`config.mk`:
```
export PLATFORM = ihp-sg13g2
export DESIGN_NAME = rvb3_mem_arbiter
export DESIGN_NICKNAME = d
export VERILOG_FILES = /design/src/rtl/rvb3_pkg.sv /design/src/rtl/rvb3_arb_prio.sv /design/src/rtl/rvb3_mem_arbiter.sv
export SDC_FILE = /design/constraint.sdc
export NUM_CORES = 1
export LEC_CHECK = 0
export BUFFER_PORTS_ARGS = -buffer_cell sg13g2_buf_2
export CAP_MARGIN = 20
export CORE_ASPECT_RATIO = 1.2
export CORE_UTILIZATION = 35
export CTS_CLUSTER_SIZE = 7
export DETAILED_ROUTE_END_ITERATION = 16
export SLEW_MARGIN = 20
export SYNTH_ARGS = -nofsm -noshare
export SYNTH_HDL_FRONTEND = slang
export SYNTH_SLANG_ARGS = --single-unit
```
`constraint.sdc`:
```
create_clock -name clk -period 1.9 [get_ports clk]
set_input_delay 0.095 -clock clk [delete_from_list [all_inputs] [get_ports clk]]
set_output_delay 0.095 -clock clk [all_outputs]
set_load 0.05 [all_outputs]
```
`src/rtl/rvb3_pkg.sv`:
```
// Shared types for the rvb3 memory arbiter slice:
// default widths, sequencer states and requester ids.
package rvb3_pkg;

  localparam int ADDR_W_DEF = 8;
  localparam int DATA_W_DEF = 8;

  typedef enum logic [1:0] {
    IDLE,
    ISSUE,
    WAIT
  } state_e;

  typedef enum logic {
    REQ_F,
    REQ_L
  } req_e;

endpackage

```
`src/rtl/rvb3_arb_prio.sv`:
```
// Winner select: LSU has priority unless fetch is starved.
// Ports: f_valid/l_valid/starve_hit in, f_gnt/l_gnt out.
module rvb3_arb_prio (
  input  logic f_valid,
  input  logic l_valid,
  input  logic starve_hit,
  output logic f_gnt,
  output logic l_gnt
);

  always_comb begin
    l_gnt = l_valid & ~(f_valid & starve_hit);
    f_gnt = f_valid & ~l_gnt;
  end

endmodule

```
`src/rtl/rvb3_mem_arbiter.sv`:
```
// Shares one fixed-latency memory port between fetch and LSU.
// Ports: F/L valid-ready requests, rsp pulses, mem_* strobe, busy.
module rvb3_mem_arbiter
  import rvb3_pkg::*;
#(
  parameter int ADDR_W     = ADDR_W_DEF,
  parameter int DATA_W     = DATA_W_DEF,
  parameter int MEM_LAT    = 2,
  parameter int STARVE_MAX = 3
) (
  input  logic              clk,
  input  logic              rst,
  input  logic              f_valid,
  input  logic [ADDR_W-1:0] f_addr,
  output logic              f_ready,
  input  logic              l_valid,
  input  logic              l_we,
  input  logic [ADDR_W-1:0] l_addr,
  input  logic [DATA_W-1:0] l_wdata,
  output logic              l_ready,
  output logic              f_rsp_valid,
  output logic              l_rsp_valid,
  output logic [DATA_W-1:0] rsp_rdata,
  output logic              mem_en,
  output logic              mem_we,
  output logic [ADDR_W-1:0] mem_addr,
  output logic [DATA_W-1:0] mem_wdata,
  input  logic [DATA_W-1:0] mem_rdata,
  output logic              busy
);

  localparam logic [3:0] LAT  = 4'(MEM_LAT);
  localparam logic [3:0] SMAX = 4'(STARVE_MAX);

  state_e            state_q, state_d;
  req_e              owner_q, owner_d;
  logic              we_q, we_d;
  logic [ADDR_W-1:0] addr_q, addr_d;
  logic [DATA_W-1:0] wdata_q, wdata_d;
  logic [DATA_W-1:0] rdata_q, rdata_d;
  logic [3:0]        lat_q, lat_d;
  logic [3:0]        starve_q, starve_d;
  logic              f_rsp_q, f_rsp_d;
  logic              l_rsp_q, l_rsp_d;
  logic              f_gnt, l_gnt;

  rvb3_arb_prio u_prio (
    .f_valid    (f_valid),
    .l_valid    (l_valid),
    .starve_hit (starve_q == SMAX),
    .f_gnt      (f_gnt),
    .l_gnt      (l_gnt)
  );

  always_comb begin
    state_d  = state_q;
    owner_d  = owner_q;
    we_d     = we_q;
    addr_d   = addr_q;
    wdata_d  = wdata_q;
    rdata_d  = rdata_q;
    lat_d    = lat_q;
    starve_d = starve_q;
    f_rsp_d  = 1'b0;
    l_rsp_d  = 1'b0;
    f_ready  = 1'b0;
    l_ready  = 1'b0;
    unique case (state_q)
      IDLE: begin
        // Ready is masked while reset is held.
        f_ready = rst & f_gnt;
        l_ready = rst & l_gnt;
        if (l_ready) begin
          owner_d = REQ_L;
          we_d    = l_we;
          addr_d  = l_addr;
          wdata_d = l_wdata;
          state_d = ISSUE;
          if (f_valid && starve_q != SMAX)
            starve_d = starve_q + 4'd1;
        end else if (f_ready) begin
          owner_d  = REQ_F;
          we_d     = 1'b0;
          addr_d   = f_addr;
          state_d  = ISSUE;
          starve_d = 4'd0;
        end
      end
      ISSUE: begin
        lat_d   = LAT;
        state_d = WAIT;
      end
      WAIT: begin
        lat_d = lat_q - 4'd1;
        if (lat_q == 4'd1) begin
          state_d = IDLE;
          rdata_d = we_q ? '0 : mem_rdata;
          f_rsp_d = (owner_q == REQ_F);
          l_rsp_d = (owner_q == REQ_L);
        end
      end
      default: state_d = IDLE;
    endcase
  end

  always_ff @(posedge clk or negedge rst) begin
    if (!rst) begin
      state_q  <= IDLE;
      owner_q  <= REQ_F;
      we_q     <= 1'b0;
      addr_q   <= '0;
      wdata_q  <= '0;
      rdata_q  <= '0;
      lat_q    <= '0;
      starve_q <= '0;
      f_rsp_q  <= 1'b0;
      l_rsp_q  <= 1'b0;
    end else begin
      state_q  <= state_d;
      owner_q  <= owner_d;
      we_q     <= we_d;
      addr_q   <= addr_d;
      wdata_q  <= wdata_d;
      rdata_q  <= rdata_d;
      lat_q    <= lat_d;
      starve_q <= starve_d;
      f_rsp_q  <= f_rsp_d;
      l_rsp_q  <= l_rsp_d;
    end
  end

  assign mem_en      = (state_q == ISSUE);
  assign mem_we      = we_q;
  assign mem_addr    = addr_q;
  assign mem_wdata   = wdata_q;
  assign busy        = (state_q != IDLE);
  assign f_rsp_valid = f_rsp_q;
  assign l_rsp_valid = l_rsp_q;
  assign rsp_rdata   = rdata_q;

endmodule

```
==> flow_summary_export.csv, run 1 <==
group,metric,value,unit
routing,dr_wl_metal4,100,um
sta,finalClockSkew,0.005894,ns
logic_synthesis,most_frequent_cell_after_synthesis,"dfrbpq_1",
clock_network,cts_resized,0,
logic_synthesis,dominantRegCellSynth,"dfrbpq_1",
run_status,status,"completed",
sta,fmax,715.6,MHz
clock_network,insertion_delay,0.22,ns
power_and_ir_drop,leakage,328.0,nW
placement,place_inst,221,
critical_path,r2r-start,"starve_q[0]",
logic_synthesis,synthDominantAreaCellType,"dfrbpq_1",
placement,port_buffers,67,
clock_network,cts.reportedPaths.clkPinSlew,0.04,ns
critical_path,arrival_time_at_the_worst_endpoint,1.50,ns
sta,slew-limit-headroom,76.73,%
clock_network,max-clock-path-buffers,2,
routing,remaining_drc_errors,0,
die,ioPinCount,68,
routing,ant_nets,0,
critical_path,path_class,"flop to flop",
power_and_ir_drop,cellPowerDensity,821.7,nW/um2
routing,vias,1268,
critical_path,setup.worst_path.end_class,"flop",
run,cap_violations,0,
routing,detailedRoute.firstIterationViolations,63,
global_routing,first_global_vias,1426,
sta,drv_slew,0,
routing,wl_metal2,3295,um
clock_network,cts-root-buf,"buf_4",
finish,post_route_cells_drive_above_1_share,34.91,%
logic_synthesis,synth.top_cell.area_share,57.90,%
logic_synthesis,syn_area_per_cell,21.58,um2
critical_path,cp.required,2.00,ns
sta,finalSetupViolCount,0,
critical_path,cp_dominant_cell_by_count,"mux2_1",
clock_network,numClockSinks,38,
power_and_ir_drop,vdd_ir_drop_max,2789,uV
logic_synthesis,syn_inst,149,
finish,final_antenna_diode_count,0,
sta,hold_viol_final,0,
clock_network,cts_tree,"done",
routing,detail_route.first_pass.iterations,4,
sta,min_period,1.397,ns
logic_synthesis,yosysWarningCount,1,
critical_path,crit_chain,"nand3b_1 > o21ai_1 > mux2_1 > mux2_1",
global_routing,antenna_found_initial,0,
logic_synthesis,top_post_synthesis_cells_by_count,"dfrbpq_1 (38), mux2_1 (32), nor2b_1 (10), o21ai_1 (10)",
routing,drt_wl_total,5915,um
global_routing,grt_overflow,0,
logic_synthesis,sequential_cell_area_fraction_in_the_yosys_report,57.90,%
die,chipHeight,140.0,um
placement,final_weighted_congestion_of_routability_driven_global_placement,0.5718,
clock_network,cts_hold_repair.buffers,0,
die,initial_utilization,36.26,%
finish,areaGrowthSynthToFinish,23.02,%
critical_path,crit_path_top_delay_cell,"o21ai_1",
routing,metal3_wirelength,2519,um
die,core,8867,um2
logic_synthesis,synth.cell_area,3215,um2
placement,detailed_place_hpwl,4736,um
hold_path,holdCritStartpoint,"l_we",
routing,routed_wire_length_per_instance,25.50,um
sta,fin_crit_sh,73.55,%
sta,rsz0062_at_grt,"no",
finish,final_nets,269,
logic_synthesis,yosys_register_bits,38,
routing,vias_per_cell,5.466,
global_routing,grt_first_pass_wirelength,9352,um
clock_network,cts-buffers-inserted,9,
hold_path,hold_class,"primary input to flop",
die,chip_width,122.5,um
die,floorplan.rows,27,
logic_synthesis,postSynthNetCount,186,
critical_path,timing.critical_path.from,"starve_q[0]",
finish,stdcell_count,232,
die,tapCellCount,0,
logic_synthesis,synth_top_cells_by_area,"dfrbpq_1 (58%), mux2_1 (18%), nor2b_1 (2.8%)",
die,die-area,17150,um2
sta,max_fanout_violation_count,0,
critical_path,setup.worst_path.start_class,"flop",
sta,tns,0,ns
critical_path,timing.critical_path.slowest_cell_delay,0.50,ns
critical_path,path_max_fanout,8,
sta,worst_slew_pin_slew,0.5835,ns
global_routing,grt_usage,5.050,%
clock_network,cts_htree_levels,3,
global_routing,grt_start_max_net_pins,9,
clock_network,postCtsSetupBuffers,0,
logic_synthesis,yosys.cell_types.count,26,
==> cell usage in the layout (no fill, tap or decap), drive strengths merged <==
cell type and n:
a21o 5, buf 87, nor2b 10, o21ai 10, nand3b 1, nor4 1
a22oi 1, dfrbpq 38, a21oi 3, nand2b 1, nor3 5, or2 2
and3 1, inv 10, mux2 33, and2 6, nand2 3, nor2 7
xnor2 1, nand3 7
==> area by class of cell <==
class	instances	area, um2
repair buffers	78	687.7
flip-flops and latches	38	1862
multi-input cells	97	1219
inverters	8	45.36
clock buffers	9	130.6
clock inverters	2	10.89
fillers	543	4912
==> sequential cells by signal, indices dropped and copies added (netlist names) <==
name / count
mem_wdata: 8
starve_q: 4
l_rsp_valid: 1
mem_we: 1
mem_addr: 8
state_q: 2
lat_q: 4
owner_q: 1
rsp_rdata: 8
f_rsp_valid: 1
==> where the power goes <==
group | total, W | switching (W) | internal (W)
combinational | 0.00118 | 0.000746 | 0.000434
sequential | 0.00172 | 0.000144 | 0.00157
clock | 0.000354 | 0.000177 | 0.000177
==> final timing paths <==
kind	slack [ns]	cells after the start	to
min	0.06	2	mem_we
min reg2reg	0.27	1	f_rsp_valid
max in group asynchronous	1.30	3	rsp_rdata[1]
max reg2reg	0.50	4	mem_addr[2]
min in group asynchronous	0.23	2	starve_q[1]
max	0.50	4	mem_addr[2]
==> stage by stage <==
stage	hold slack [ns]	setup WS [ns]	util, %	area (um2)	total power, W
2_1_floorplan	0.1920	0.8244	-	3215	0.002578
3_3_place_gp	0.2644	0.5715	43.01	3814	0.002908
3_5_place_dp	0.2675	0.5062	43.01	3814	0.002925
4_1_cts	0.04512	0.4816	44.61	3955	0.003283
5_1_grt	0.02953	0.3097	44.61	3955	0.003414
6_report	0.06031	0.5025	44.61	3955	0.003250
==> metal layers <==
metal   vias to the layer above  part of all wire [%]  global-route usage [%]
Metal2                      541                    56                   13.49
Metal3                       15                    43                   7.554
Metal5                        -                     0                       0
Metal1                      712                     -                       -
Metal4                        0                   1.7                       0
==> cells by family (layout without fill, tap and decap cells) <==
logic type,count (synthesis),after routing,share of synthesized area [%]
AOI/OAI and AO/OA,19,19,5.981
xor gates and xnor gates,1,1,0.4515
buffers and inverters,14,97,4.176
DFF,38,38,57.90
muxes,33,33,18.68
and+or+nand+nor,44,44,12.81
==> critical path, delay by kind of cell, from the launching register on <==
family / cells / cell delay (ns)
multiplexers: 2 / 0.38
AND/OR/NAND/NOR: 1 / 0.15
AO/OA/AOI/OAI: 1 / 0.50
flip-flops: 1 / 0.24
No activity file was read; power rests on OpenSTA's default activity.
==> inputs of run 2 (changes only) <==
clock period = 1.2 ns   (was 1.9 ns; I/O delays follow)
==> flow_summary_export.csv, run 2 (synthesized netlist as in run 1, its figures left out) <==
group,metric,value,unit
run_status,status,"completed",
critical_path,cp_dominant_cell_by_count,"buf_1",
finish,post_route_cells_drive_above_1_share,35.25,%
clock_network,cts-buffers-inserted,9,
critical_path,path_class,"flop to flop",
power_and_ir_drop,leakage,321.3,nW
power_and_ir_drop,switching_power,0.001689,W
sta,tns,0,ns
power_and_ir_drop,seq_power_share,52.3,%
run,cap_violations,0,
clock_network,cts.reportedPaths.clkPinSlew,0.04,ns
routing,vias,1299,
critical_path,timing.critical_path.from,"starve_q[3]",
sta,fin_crit_sh,91.59,%
global_routing,grt_usage,5.244,%
global_routing,grt_overflow,0,
global_routing,grt_start_max_net_pins,9,
power_and_ir_drop,swShare,32.60,%
clock_network,cts_htree_levels,3,
sta,drv_slew,0,
placement,detailed_place_hpwl,4785,um
sta,slew-limit-headroom,90.37,%
power_and_ir_drop,power.internal,0.003492,W
critical_path,r2r-start,"starve_q[3]",
hold_path,holdCritStartpoint,"l_wdata[4]",
routing,detail_route.first_pass.iterations,4,
routing,vias_per_cell,5.324,
power_and_ir_drop,power.combinational.fraction,37.0,%
die,core,8867,um2
finish,final_antenna_diode_count,0,
sta,finalClockSkew,0.005454,ns
die,chipHeight,140.0,um
critical_path,critical_path.top_delay_family,"buffers and inverters",
power_and_ir_drop,cellPowerDensity,1268,nW/um2
clock_network,cts-root-buf,"buf_4",
sta,fmax,909.8,MHz
clock_network,numClockSinks,38,
sta,hold_viol_final,0,
critical_path,arrival_time_at_the_worst_endpoint,1.21,ns
critical_path,cp.required,1.31,ns
clock_network,max-clock-path-buffers,2,
finish,stdcell_count,244,
sta,rsz0062_at_grt,"no",
routing,remaining_drc_errors,0,
critical_path,cp.buffers_inverters,2,
power_and_ir_drop,vdd_ir_drop_max,11030,uV
sta,max_fanout_violation_count,0,
critical_path,path_max_fanout,5,
sta,min_period,1.099,ns
power_and_ir_drop,power.share.clock,10.7,%
routing,ant_nets,0,
critical_path,setup.worst_path.start_class,"flop",
die,ioPinCount,68,
global_routing,antenna_found_initial,0,
die,floorplan.rows,27,
placement,place_inst,228,
hold_path,hold_class,"primary input to flop",
finish,final_nets,281,
critical_path,crit_path_top_delay_cell,"mux2_2",
die,initial_utilization,36.26,%
finish,most_common_cell_after_layout_fill_and_taps_aside,"buf_2",
clock_network,cts_tree,"done",
clock_network,insertion_delay,0.22,ns
global_routing,grt_first_pass_wirelength,9705,um
die,tapCellCount,0,
sta,worst_slew_pin_slew,0.2415,ns
routing,detailedRoute.firstIterationViolations,114,
critical_path,setup.worst_path.end_class,"flop",
finish,layout.cells.most_common_list,"buf_2 (68), dfrbpq_1 (37), mux2_1 (32), buf_1 (17), buf_4 (12)",
routing,drt_wl_total,5943,um
critical_path,crit_chain,"nand2b_1 > o21ai_1 > buf_1 > nor3_2 > buf_1 > mux2_2",
critical_path,timing.critical_path.slowest_cell_delay,0.21,ns
global_routing,first_global_vias,1501,
die,die-area,17150,um2
placement,port_buffers,67,
sta,final.hold.worst_slack,0.02477,ns
finish,areaGrowthSynthToFinish,27.09,%
die,chip_width,122.5,um
placement,final_weighted_congestion_of_routability_driven_global_placement,0.5566,
sta,finalSetupViolCount,0,
routing,routed_wire_length_per_instance,24.36,um
-- run 2: changes by cell type in the layout (fill, tap and decap cells not counted) --
| cell | change |
|---|---|
| buf_1 | +6 |
| buf_4 | +3 |
| dlygate4sd3_1 | +2 |
| buf_2 | +1 |
| dfrbpq_1 | -1 |
| dfrbpq_2 | +1 |
-- run 2: final cells by class --
class | count | area, um2
inverter | 8 | 45.36
fill | 533 | 4781
multi-input combinational | 97 | 1219
clock buffer | 9 | 130.6
timing repair buffer | 90 | 816.5
clock inverter | 2 | 10.89
sequential | 38 | 1863
-- run 2: power by group through the flow --
stage	clock, W	sequential (W)	combinational [W]
6_report	0.000556	0.00271	0.00192
5_1_grt	0.000627	0.00277	0.00205
4_1_cts	0.000581	0.00272	0.00193
3_5_place_dp	0	0.00274	0.00192
3_3_place_gp	0	0.00273	0.00191
2_1_floorplan	0	0.00338	0.000704
-- run 2: what timing repair did --
action	in CTS	in global routing
resized for setup	0	4
endpoints found under the hold margin	0	2
hold buffers	0	2
setup buffers	2	1
pin swaps	1	2
setup endpoints to repair	1	2
-- run 2: final timing paths --
| path | to | slack [ns] | cells after the start |
|---|---|---|---|
| worst max register to register | mem_wdata[7] | 0.10 | 6 |
| max in group asynchronous | l_rsp_valid | 0.56 | 4 |
| worst min register to register | f_rsp_valid | 0.28 | 1 |
| worst min-delay path | mem_wdata[4] | 0.02 | 2 |
| min in group asynchronous | starve_q[1] | 0.05 | 1 |
| worst max-delay path | mem_wdata[7] | 0.10 | 6 |
-- run 2: stage by stage --
stage / total power (W) / cell area, um2 / setup slack, ns / util, %
2_1_floorplan: 0.004081 / 3215 / 0.1244 / -
3_3_place_gp: 0.004634 / 3876 / 0.1124 / 43.71
3_5_place_dp: 0.004657 / 3876 / 0.05775 / 43.71
4_1_cts: 0.005229 / 4032 / 0.03230 / 45.47
5_1_grt: 0.005443 / 4086 / 0.002264 / 46.08
6_report: 0.005181 / 4086 / 0.1009 / 46.08
-- run 2: worst reg2reg max path, stage by stage (launching register included) --
cell      delay (ns)
dfrbpq_1        0.20
nand2b_1        0.09
o21ai_1         0.08
buf_1           0.08
nor3_2          0.14
buf_1           0.18
mux2_2          0.21
-- run 2: per-layer routing --
layer | global-route usage [%] | vias up | wire length (um)
Metal1 | - | 736 | -
Metal2 | 14.64 | 557 | 3472
Metal3 | 7.392 | 6 | 2411
Metal4 | 0 | 0 | 59
Metal5 | 0 | - | 0
==> inputs of run 3 (changes only) <==
clock period = 1.1 ns   (was 1.2 ns; I/O delays follow)
==> flow_summary_export.csv, run 3 (synthesized netlist as in run 1, its figures left out) <==
group,metric,value,unit
placement,final_weighted_congestion_of_routability_driven_global_placement,0.5573,
power_and_ir_drop,swShare,32.51,%
clock_network,insertion_delay,0.22,ns
clock_network,cts_tree,"done",
die,ioPinCount,68,
finish,most_common_cell_after_layout_fill_and_taps_aside,"buf_2",
sta,slew-limit-headroom,89.43,%
routing,routed_wire_length_per_instance,24.98,um
clock_network,numClockSinks,38,
die,chipHeight,140.0,um
routing,dr_wl_metal4,76,um
routing,drt_wl_total,6244,um
critical_path,path_max_fanout,4,
run_status,status,"finished, violations left",
sta,finalClockSkew,0.007887,ns
sta,tns,-0.0008362,ns
critical_path,cp.required,1.04,ns
global_routing,grt_first_pass_wirelength,9367,um
critical_path,crit_path_top_delay_cell,"o21ai_1",
power_and_ir_drop,vdd_ir_drop_max,9936,uV
global_routing,grt_overflow,0,
finish,final_nets,287,
sta,fmax,908.4,MHz
finish,post_route_cells_drive_above_1_share,36.80,%
clock_network,max-clock-path-buffers,2,
sta,finalSetupViolCount,1,
power_and_ir_drop,leakage,317.0,nW
finish,layout.cells.most_common_list,"buf_2 (69), dfrbpq_1 (35), mux2_1 (32), buf_1 (19), buf_4 (11)",
finish,areaGrowthSynthToFinish,30.93,%
routing,metal3_wirelength,2548,um
sta,max_fanout_violation_count,0,
finish,stdcell_count,250,
critical_path,worst_reg2reg_path_endpoint,"mem_wdata[4]",
power_and_ir_drop,power.share.clock,10.6,%
run,cap_violations,0,
routing,detail_route.first_pass.iterations,4,
sta,setup_slack,-0.0008362,ns
clock_network,cts-root-buf,"buf_4",
critical_path,reg2regPathDepth,6,
power_and_ir_drop,switching_power,0.001856,W
global_routing,grt_usage,5.109,%
clock_network,cts_htree_levels,3,
routing,vias,1346,
finish,final_core_utilization,47.47,%
sta,hold_viol_final,0,
die,die-area,17150,um2
critical_path,path_class,"flop to primary output",
sta,rsz0062_at_grt,"yes",
die,initial_utilization,36.26,%
power_and_ir_drop,cellPowerDensity,1356,nW/um2
routing,vias_per_cell,5.384,
critical_path,arrival_time_at_the_worst_endpoint,1.05,ns
finish,final_antenna_diode_count,0,
critical_path,setup.worst_path.start_class,"flop",
global_routing,first_global_vias,1456,
routing,wl_metal2,3620,um
critical_path,setup.worst_path.end_class,"primary output",
critical_path,r2r-start,"starve_q[2]",
critical_path,timing.critical_path.from,"starve_q[2]",
routing,remaining_drc_errors,0,
power_and_ir_drop,power.internal,0.003853,W
hold_path,hold_class,"primary input to flop",
placement,port_buffers,67,
routing,detailedRoute.firstIterationViolations,94,
clock_network,cts.reportedPaths.clkPinSlew,0.04,ns
global_routing,antenna_found_initial,0,
sta,drv_slew,0,
power_and_ir_drop,power.combinational.fraction,37.8,%
critical_path,timing.critical_path.slowest_cell_delay,0.22,ns
critical_path,internal_reg_to_reg_setup_slack,0.02,ns
global_routing,grt_start_max_net_pins,9,
run_status,violations,"setup timing",
critical_path,critPathCapture,"l_ready",
die,floorplan.rows,27,
die,core,8867,um2
sta,min_period,1.101,ns
clock_network,cts-buffers-inserted,9,
placement,detailed_place_hpwl,4777,um
critical_path,crit_chain,"nand3b_1 > o21ai_1 > nor3_2 > buf_8 > buf_16",
routing,ant_nets,0,
power_and_ir_drop,seq_power_share,51.7,%
finish,final_cell_area,4209,um2
finish,num-fill-cells,525,
sta,fin_crit_sh,100.1,%
die,tapCellCount,0,
sta,worst_slew_pin_slew,0.2649,ns
placement,place_inst,228,
die,chip_width,122.5,um
placement,post_dp_cell_area,3877,um2
[run 3: what timing repair did]
item / 4_1_cts / 5_1_grt
hold endpoints to repair: 0 / 3
setup buffers: 2 / 6
gates resized for setup: 2 / 13
endpoints found under the setup margin: 2 / 17
hold buffers: 0 / 3
pin swaps: 2 / 5
[run 3: power by group through the flow]
| stage | Combinational [W] | Sequential [W] | Clock (W) |
|---|---|---|---|
| after floorplan | 0.000768 | 0.00368 | 0 |
| after global routing | 0.00230 | 0.00302 | 0.000686 |
| after CTS | 0.00211 | 0.00296 | 0.000633 |
| after detailed placement | 0.00209 | 0.00298 | 0 |
| after global placement | 0.00208 | 0.00297 | 0 |
| final | 0.00216 | 0.00295 | 0.000603 |
[run 3: how the worst min path moves through the flow]
stage                     cells after the start       start      endpoint  slack [ns]
after floorplan                               0         rst   f_rsp_valid        0.15
after global placement                        2  l_wdata[0]  mem_wdata[0]        0.24
after detailed placement                      2        l_we        mem_we        0.25
after CTS                                     2        l_we        mem_we       0.006
after global routing                          2  l_wdata[3]  mem_wdata[3]     -0.0006
final                                         2  l_wdata[3]  mem_wdata[3]        0.02
[run 3: per-stage QoR]
stage | total power [W] | setup slack, ns | hold WS [ns]
global placement | 0.005052 | 0.07869 | 0.2438
CTS | 0.005703 | 0.002824 | 0.005692
global route | 0.006008 | -0.1133 | -0.0006271
detailed placement | 0.005077 | 0.05650 | 0.2469
floorplan | 0.004452 | 0.02439 | 0.1520
finish | 0.005709 | -0.0008362 | 0.02400
[run 3: layer usage]
layer	global-route usage (%)	share of wire, %	vias to the layer above
Metal5	0	0	-
Metal4	0	1.2	0
Metal3	7.290	41	19
Metal2	14.13	58	581
Metal1	-	-	746
[run 3: worst max-delay path, delay by kind of cell, from the launching register on]
kind	cells	cell delay (ns)
AO/OA/AOI/OAI	1	0.22
AND/OR/NAND/NOR	2	0.24
buffers and inverters	2	0.18
flip-flops	1	0.19
[run 3: cell type report]
class	count	area [um2]	area share, %
clock buffer	9	130.6	3.103
clock inverter	2	10.89	0.2586
inverter	8	45.36	1.078
multi-input combinational	97	1221	29.01
sequential	38	1867	44.35
timing repair buffer	96	934.4	22.20
